**src/rtl/mult_seq_ctrl.sv**
```systemverilog
//------------------------------------------------------------------------------
// Module      : mult_seq_ctrl
// Description : Multi-cycle shift-add multiplier sequencer for MULT/MULTU.
//               Borrows the shared datapath adder through add_a/add_b/add_cin
//               and consumes add_s/add_cout in the same cycle.
//               The result is presented on hi_o/lo_o.
// Options     : MULT_ABORT_EN - adds the abort_i port. Asserting abort_i in
//               any active state cancels the operation.
// Revision    : 1.0 - initial release
//------------------------------------------------------------------------------
`default_nettype none

module mult_seq_ctrl #(
   parameter int WIDTH = 32,
   parameter int CNT_W = 6
) (
   input  logic             clock_i,
   input  logic             reset_i,
   input  logic             start_i,
   input  logic             is_signed_i,
   input  logic [WIDTH-1:0] op_a_i,
   input  logic [WIDTH-1:0] op_b_i,
   input  logic [WIDTH-1:0] add_s_i,
   input  logic             add_cout_i,
`ifdef MULT_ABORT_EN
   input  logic             abort_i,
`endif
   output logic [WIDTH-1:0] add_a_o,
   output logic [WIDTH-1:0] add_b_o,
   output logic             add_cin_o,
   output logic             busy_o,
   output logic             done_o,
   output logic [WIDTH-1:0] hi_o,
   output logic [WIDTH-1:0] lo_o
);

   localparam logic [2:0] S_IDLE   = 3'd0;
   localparam logic [2:0] S_ABS_A  = 3'd1;
   localparam logic [2:0] S_ABS_B  = 3'd2;
   localparam logic [2:0] S_MUL    = 3'd3;
   localparam logic [2:0] S_NEG_LO = 3'd4;
   localparam logic [2:0] S_NEG_HI = 3'd5;
   localparam logic [2:0] S_DONE   = 3'd6;

   localparam logic [CNT_W-1:0] C_LAST = CNT_W'(WIDTH - 1);

   logic [2:0]       state_q, state_d;
   logic [WIDTH-1:0] mcand_q, mcand_d;
   logic [WIDTH-1:0] hi_q, hi_d;
   logic [WIDTH-1:0] lo_q, lo_d;
   logic [CNT_W-1:0] cnt_q, cnt_d;
   logic             sgn_q, sgn_d;     // operation is MULT
   logic             sa_q, sa_d;       // original sign of the multiplicand
   logic             neg_q, neg_d;     // final product must be negated
   logic             c_q, c_d;         // carry from low-word negation into high word
   logic             abort_w;

`ifdef MULT_ABORT_EN
   assign abort_w = abort_i;
`else
   assign abort_w = 1'b0;
`endif

   // Moore status outputs decoded from the state register
   assign busy_o = (state_q != S_IDLE);
   assign done_o = (state_q == S_DONE);
   assign hi_o   = hi_q;
   assign lo_o   = lo_q;

   // Next-state, datapath updates and adder operand steering
   always_comb begin
      state_d   = state_q;
      mcand_d   = mcand_q;
      hi_d      = hi_q;
      lo_d      = lo_q;
      cnt_d     = cnt_q;
      sgn_d     = sgn_q;
      sa_d      = sa_q;
      neg_d     = neg_q;
      c_d       = c_q;
      add_a_o   = '0;
      add_b_o   = '0;
      add_cin_o = 1'b0;

      case (state_q)
         S_IDLE: begin
            if (start_i && !abort_w) begin
               mcand_d = op_a_i;
               lo_d    = op_b_i;
               hi_d    = '0;
               cnt_d   = '0;
               sgn_d   = is_signed_i;
               sa_d    = op_a_i[WIDTH-1];
               neg_d   = 1'b0;
               c_d     = 1'b0;
               state_d = is_signed_i ? S_ABS_A : S_MUL;
            end
         end

         // Two's-complement absolute value of the multiplicand: ~x + 1
         S_ABS_A: begin
            if (mcand_q[WIDTH-1]) begin
               add_a_o   = ~mcand_q;
               add_cin_o = 1'b1;
               mcand_d   = add_s_i;
            end
            state_d = S_ABS_B;
         end

         // Absolute value of the multiplier (held in the low word)
         S_ABS_B: begin
            if (lo_q[WIDTH-1]) begin
               add_a_o   = ~lo_q;
               add_cin_o = 1'b1;
               lo_d      = add_s_i;
            end
            neg_d   = sa_q ^ lo_q[WIDTH-1];
            state_d = S_MUL;
         end

         // One shift-add step: conditionally add the multiplicand into the
         // high word, then shift {carry, sum, lo} right by one bit
         S_MUL: begin
            add_a_o = hi_q;
            add_b_o = lo_q[0] ? mcand_q : '0;
            hi_d    = {add_cout_i, add_s_i[WIDTH-1:1]};
            lo_d    = {add_s_i[0], lo_q[WIDTH-1:1]};
            cnt_d   = cnt_q + CNT_W'(1);
            if (cnt_q == C_LAST) begin
               state_d = sgn_q ? S_NEG_LO : S_DONE;
            end
         end

         // 64-bit negation, low word first; its carry feeds the high word
         S_NEG_LO: begin
            if (neg_q) begin
               add_a_o   = ~lo_q;
               add_cin_o = 1'b1;
               lo_d      = add_s_i;
               c_d       = add_cout_i;
            end
            state_d = S_NEG_HI;
         end

         S_NEG_HI: begin
            if (neg_q) begin
               add_a_o   = ~hi_q;
               add_cin_o = c_q;
               hi_d      = add_s_i;
            end
            state_d = S_DONE;
         end

         S_DONE: begin
            state_d = S_IDLE;
         end

         default: begin
            state_d = S_IDLE;
         end
      endcase

      // Abort overrides the normal transition; hi/lo retain partial values
      if (abort_w && (state_q != S_IDLE)) begin
         state_d = S_IDLE;
      end
   end

   // State and datapath registers, cleared asynchronously
   always_ff @(posedge clock_i or posedge reset_i) begin
      if (reset_i) begin
         state_q <= S_IDLE;
         mcand_q <= '0;
         hi_q    <= '0;
         lo_q    <= '0;
         cnt_q   <= '0;
         sgn_q   <= 1'b0;
         sa_q    <= 1'b0;
         neg_q   <= 1'b0;
         c_q     <= 1'b0;
      end else begin
         state_q <= state_d;
         mcand_q <= mcand_d;
         hi_q    <= hi_d;
         lo_q    <= lo_d;
         cnt_q   <= cnt_d;
         sgn_q   <= sgn_d;
         sa_q    <= sa_d;
         neg_q   <= neg_d;
         c_q     <= c_d;
      end
   end

endmodule

`default_nettype wire

```
**config.mk**
```make
export PLATFORM = asap7
export DESIGN_NAME = mult_seq_ctrl
export DESIGN_NICKNAME = d
export VERILOG_FILES = /design/src/rtl/mult_seq_ctrl.sv
export SDC_FILE = /design/constraint.sdc
export NUM_CORES = 1
export LEC_CHECK = 0
export ABC_AREA = 1
export CORE_AREA = 1 1 17 17.2
export CORNER = WC
export CTS_BUF_LIST = BUFx4_ASAP7_75t_R
export DETAILED_ROUTE_END_ITERATION = 6
export DIE_AREA = 0 0 18 18.2
export DONT_BUFFER_PORTS = 1
export HOLD_SLACK_MARGIN = 6.0
export PLACE_DENSITY = 0.7
export SYNTH_ARGS = -nofsm -noshare
export SYNTH_HDL_FRONTEND = slang
export SYNTH_SLANG_ARGS = --single-unit
```
**constraint.sdc**
```tcl
# times in ps, capacitances in fF
create_clock -name clock_i -period 730 [get_ports clock_i]
set_clock_uncertainty 10 [all_clocks]
set_input_delay 36.5 -clock clock_i [delete_from_list [all_inputs] [get_ports clock_i]]
set_output_delay 36.5 -clock clock_i [all_outputs]
set_load 0.5 [all_outputs]
```
==> results.cfg, run 1 <==
[floorplan]
boundaryPins = 232
die_w_um = 18
die-height_um = 18.20
start_util = 0.5438
die_area_um2 = 327.6
core-area_um2 = 253.8
row_count = 59

[place]
gp_routability_congestion = 0.5727
place_hpwl_mm = 2.457
port_buffers = 0
placed_area_um2 = 141.6

[worst_setup_path]
crit_chain = NAND2x2, NOR2x1, NAND2x1, INVx4, BUFx6f, NAND2x1, NAND3x1
crit_fanout = 42
path_class = reg2out
worst_path_most_repeated_cell = NAND2x1
critical_path.top_delay_family = simple AND/OR/NAND/NOR gates
slowest_delay_ps = 163
startpoint = state_q[2]
cp.buffers_inverters = 2
critPathLaunchType = register
cp.arrival_ps = 631
cp_slowest_cell = DFFASRHQNx1
rr_startpoint = state_q[1]
cp.required_ps = 684
endpoint_kind = primary output

[sta]
tns_ps = 0
rsz0062_at_grt = false
setup_violations = 0
maxSlewHeadroom = 0.1858
period_needed_ps = 677.6
max_freq_mhz = 1476
worst_slew_pin_slew_ps = 260.5
final_hold_viol_count = 0
slew_violations = 0
fin_crit_sh = 0.9282

[routing]
num_vias = 12111
wl_mm = 3.842
drc = 0
wl_m2_mm = 1.162
dr_wl_m3_mm = 1.971
drt-pass1-iter-count = 4
viasPerCell = 7.248
first_iter_violations = 199
ant_nets = 0
wl_m4_um = 564
wire_per_inst_um = 2.299

[cts]
cts_setup_buffers = 0
cts_buffer_depth = 2
cts_root_buf = BUFx4
clkSinkCount = 109
ctsHoldBuffers = 262
cts_tree = built
clk_latency_ps = 101
numCtsBuffers = 9
clk_pin_slew_worst_paths_ps = 49
h-tree-depth = 3

[cells_and_area]
fin_area_um2 = 169.9
drive_above_1_share = 0.3071
synthToLayoutAreaGrowth_pct = 23.13
num_antenna_cells = 0
nets = 1651

[outcome]
status = finished clean

[job]
drv_cap = 0

[synthesis]
synth_top_cells_by_count = NAND2x1 (187), INVx1 (170), OAI21x1 (135)
syn-cell-area_um2 = 138.0
yosys_warnings = 1
synth.distinct_cells = 29
async_reset_ff_frac = 1.000
synthTopCellsByArea = DFFASRHQNx1 (30%), NAND2x1 (12%), OAI21x1 (11%), NOR2x1 (8.4%), AOI22x1 (6.6%)
synth-seq-area-share = 0.2995
synth_largest_area_cell = DFFASRHQNx1
ys_ff_latch = 109
synth_most_common_cell = NAND2x1
synth_top_cell_area_share = 0.2995
synth.avg_cell_area_um2 = 0.1238
synthCells = 1115
synth_flop_cell = DFFASRHQNx1

[global_routing]
grt_remaining_overflow = 0
grt_usage = 0.1353
grt_start_max_net_pins = 57
grt_pass1_wl_mm = 5.617
grt_pass1_vias = 10897

[power]
power.leakage_uw = 1.723
vdd_drop_max_uv = 3725
p_per_area_mw_per_mm2 = 7174
power_uw = 1219

[worst_hold_path]
hp-class = in2reg
min_from = add_s_i[17]
-- sequential cells by signal, indices dropped and copies added, names as in the netlist --
register,cells
sgn_q,1
mcand_q,32
lo_o,32
c_q,1
sa_q,1
state_q,3
cnt_q,6
hi_o,32
neg_q,1
-- where the power goes --
group          internal, µW  switching, µW
clock                  19.9           47.8
combinational           358            550
sequential              204           37.7
total                   582            636
-- worst paths after layout --
kind | cells past startpoint | to | slack, ps
hold reg to reg | 1 | cnt_q[5] | 82
setup / recovery | 7 | add_a_o[8] | 52
hold / removal | 5 | hi_o[16] | 7
min in group asynchronous | 5 | mcand_q[0] | 11
setup reg to reg | 10 | mcand_q[11] | 80
max in group asynchronous | 5 | mcand_q[22] | 599
-- cell families (layout without fill, tap and decap cells) --
group	Yosys count	in the layout	synth area share
other	1	109	0.0003170
buffers and inverters	260	590	0.1106
flip-flops	109	109	0.2995
AND/OR/NAND/NOR	460	460	0.3281
AO/OA/AOI/OAI	283	283	0.2592
XOR/XNOR	2	2	0.002325
-- routing by layer --
layer  part of all wire  vias to the layer above  GRT usage
M5                0.037                        0    0.02988
M3                 0.51                      995     0.2934
M7                    0                        -          0
M6                    0                        0          0
M4                 0.15                      153    0.04962
M1                    -                     4355          -
M2                 0.30                     6608     0.2841
-- placed cells by master, fill, tap and decap left out --
| cell type | Yosys | layout |
|---|---|---|
| INVx1 | 170 | 165 |
| BUFx2 | 53 | 386 |
| XOR2x2 | 2 | 2 |
| OA22x2 | 5 | 5 |
| BUFx3 | 14 | 6 |
| AND3x1 | 35 | 35 |
| OAI22x1 | 33 | 33 |
| AO22x1 | 1 | 1 |
| NAND3x1 | 33 | 33 |
| OA21x2 | 2 | 2 |
| BUFx5 | 0 | 3 |
| DFFASRHQNx1 | 109 | 109 |
| AOI21x1 | 37 | 37 |
| INVx4 | 0 | 3 |
| OR3x1 | 2 | 2 |
| AND4x1 | 26 | 26 |
| AOI211x1 | 1 | 1 |
| NOR2x2 | 2 | 2 |
| NOR2x1 | 132 | 132 |
| NOR3x1 | 2 | 2 |
| BUFx4 | 0 | 9 |
| AOI22x1 | 62 | 62 |
| BUFx6f | 13 | 4 |
| AND2x2 | 7 | 7 |
| TIEHIx1 | 1 | 109 |
| BUFx8 | 0 | 1 |
| INVx2 | 4 | 7 |
| INVx3 | 2 | 6 |
| NAND2x1 | 187 | 187 |
| NAND2x2 | 34 | 34 |
| OAI21x1 | 135 | 135 |
| AO21x1 | 7 | 7 |
-- worst reg2reg max path, stage delays in order, from the launching register on --
cell and delay, ps:
DFFASRHQNx1 163, NAND2x2 41, NOR2x1 41, NAND2x1 42
INVx4 92, BUFx6f 80, AOI22x1 34, BUFx2 44
BUFx2 30, OAI21x1 16, BUFx2 34
-- stage by stage --
stage                     utilization  std cells  hold WS [ps]  worst slack (ps)
after floorplan                     -       1223         34.23             170.0
after global placement         0.5581       1288         35.02             164.9
after detailed placement       0.5581       1288         35.32             152.7
after CTS                      0.6388       1564        -43.12             51.15
after global routing           0.6695       1671         6.512             32.00
final                          0.6695       1671         6.936             52.43
-- area by class of cell --
class / instances / area, µm²
Fill cell: 1334 / 83.86
Multi-Input combinational cell: 745 / 81.36
Sequential cell: 109 / 41.32
Timing Repair Buffer: 400 / 29.77
Inverter: 176 / 7.961
Tie cell: 109 / 4.768
Tap cell: 118 / 3.441
Clock buffer: 9 / 0.9185
Clock inverter: 5 / 0.3645
Power figures use the tool's default switching activity.
==> run 2: changes to the inputs <==
Settings changed: ABC_AREA 1 to 0, CORE_AREA 1 1 17 17.2 to 1 1 15.5 15.7, DIE_AREA 0 0 18 18.2 to 0 0 16.5 16.7.
==> run 2 against run 1 <==
Compared with the run above:
- non-clock buffer count decreased by 124
- via count decreased by 8.7%
- combinational power decreased by 26%
- sequential power increased by 19%
- die area decreased by 16%
- synthesized cell count decreased by 25%
- cell count decreased by 26%
- clock-buffer cell count increased by 1
- register-to-register slack improved by 7 ps
- critical endpoint is now add_a_o[5]
==> results.cfg, run 2 <==
[synthesis]
synth.distinct_cells = 33
ys_ff_latch = 109
async_reset_ff_frac = 1.000
synthAdderAreaFrac = 0
synth-seq-area-share = 0.3638
synthSimpleGateAreaFrac = 0.1309
synth_compound_area_frac = 0.3915
synthTopCellsByArea = DFFASRHQNx1 (36%), AO222x2 (9.2%), AND3x1 (7.8%), AO21x1 (7.6%), OA31x2 (6.0%)
synth.avg_cell_area_um2 = 0.1357
synth_top_cell_area_share = 0.3638
syn-cell-area_um2 = 113.6
synthCells = 837
synth_top_cells_by_count = DFFASRHQNx1 (109), INVx1 (106), AND3x1 (101)
synth_flop_cell = DFFASRHQNx1
synth_largest_area_cell = DFFASRHQNx1
synth-xor-area-share = 0.002824
synth_most_common_cell = DFFASRHQNx1
yosys_warnings = 1
synth_comb_area_leader = compound AO/OA/AOI/OAI gates

[sta]
final_hold_viol_count = 0
slew_violations = 0
worst_slew_pin_slew_ps = 228.3
rsz0062_at_grt = false
fin_crit_sh = 0.9570
setup_violations = 0
maxSlewHeadroom = 0.2864
max_freq_mhz = 1431
period_needed_ps = 698.6
tns_ps = 0

[power]
vdd_drop_max_uv = 3671
power.leakage_uw = 1.342
p_per_area_mw_per_mm2 = 7618

[floorplan]
die_w_um = 16.50
die_area_um2 = 275.6
row_count = 54
boundaryPins = 232
die-height_um = 16.70
core-area_um2 = 211.0
start_util = 0.5384

[worst_setup_path]
cp.arrival_ps = 652
startpoint = state_q[1]
ff2ff_path_depth = 7
cp-endpoint = add_a_o[5]
endpoint_kind = primary output
r2r_setup_slack_ps = 87
cp.required_ps = 684
critPathLaunchType = register
rr_startpoint = state_q[1]
path_class = reg2out
crit_fanout = 63
rr_endpoint = mcand_q[13]

[outcome]
status = finished clean

[cells_and_area]
drive_above_1_share = 0.4181
final_common_cell = BUFx2
fin_area_um2 = 135.8
num_antenna_cells = 0
nets = 1232
mostFrequentLayoutCells = BUFx2 (266), DFFASRHQNx1 (109), TIEHIx1 (109)
synthToLayoutAreaGrowth_pct = 19.55

[job]
drv_cap = 0

[global_routing]
grt_use_m3 = 0.3221
top_usage_layer = M2
grt_start_max_net_pins = 64
grt_remaining_overflow = 0
grt_use_m4 = 0.04679
grt_pass1_wl_mm = 5.354
grt_pass1_vias = 9585
use_m2 = 0.3384
grt_usage = 0.1551

[routing]
viasPerCell = 8.888
drc = 0
wire_per_inst_um = 2.968
wl_mm = 3.692
ant_nets = 0
drt-pass1-iter-count = 5
first_iter_violations = 387
num_vias = 11057

[place]
placed_area_um2 = 116.0
place_hpwl_mm = 2.247
port_buffers = 0
gp_routability_congestion = 0.5687

[cts]
clk_latency_ps = 100
cts_buffer_depth = 2
clkSinkCount = 109
numCtsBuffers = 9
cts_tree = built
h-tree-depth = 3
clk_pin_slew_worst_paths_ps = 47
cts_root_buf = BUFx4

[worst_hold_path]
hp-class = in2reg
holdPathStages = 4
## run 2: worst max-delay path, cell delays in order, from the launching register on
cell         delay (ps)
DFFASRHQNx1         159
BUFx5                97
AND4x1               65
BUFx4               100
AO32x1               71
AO221x1              32
## run 2: layout make-up
type                       count  area (µm²)
fill                        1064       75.20
multi-input combinational    518       59.66
sequential                   109       41.32
timing repair buffer         276       20.57
inverter                     108       4.826
tie                          109       4.768
tap                          108       3.149
clock buffer                  10       1.021
clock inverter                 6      0.4811
## run 2: stage by stage
step	total power (µW)	setup WS, ps	instances	hold WS (ps)	util
after global routing	1066	13.66	1244	6.068	0.6436
after floorplan	831.4	170.0	945	41.35	-
after detailed placement	893.5	149.6	979	42.35	0.5499
after CTS	1019	26.98	1195	-24.50	0.6266
final	1035	31.39	1244	10.45	0.6436
after global placement	884.0	159.1	979	41.99	0.5499
## run 2: kinds of logic after synthesis
family,Yosys count
other,1
and+or+nand+nor,168
DFF,109
AOI/OAI and AO/OA,348
xor gates and xnor gates,2
buffers and inverters,209
## run 2: how the worst min path moves through the flow
stage / to / startpoint / slack (ps)
floorplan: mcand_q[31] / op_a_i[31] / 41
global placement: sa_q / op_a_i[31] / 42
detailed placement: sgn_q / is_signed_i / 42
CTS: lo_o[13] / op_b_i[13] / -25
global route: lo_o[31] / op_b_i[31] / 6
finish: lo_o[17] / op_b_i[17] / 10
## run 2: per-layer routing
metal  vias to the layer above  wire, µm
M6                           0         0
M2                        5817      1003
M7                           -         0
M5                           0       196
M3                        1384      1816
M4                         214       675
M1                        3642         -
## run 2: report_power, final
part           total (µW)  switching [µW]  internal, µW
registers             288            43.5           244
clock network        70.9            48.4          22.5
logic                 676             319           356
total                1030             411           623
## run 2: repair_timing
item                       in CTS  in global routing
setup buffers                   0                  0
hold endpoints to repair      156                 44
setup endpoints to repair       0                  2
hold buffers                  200                 49
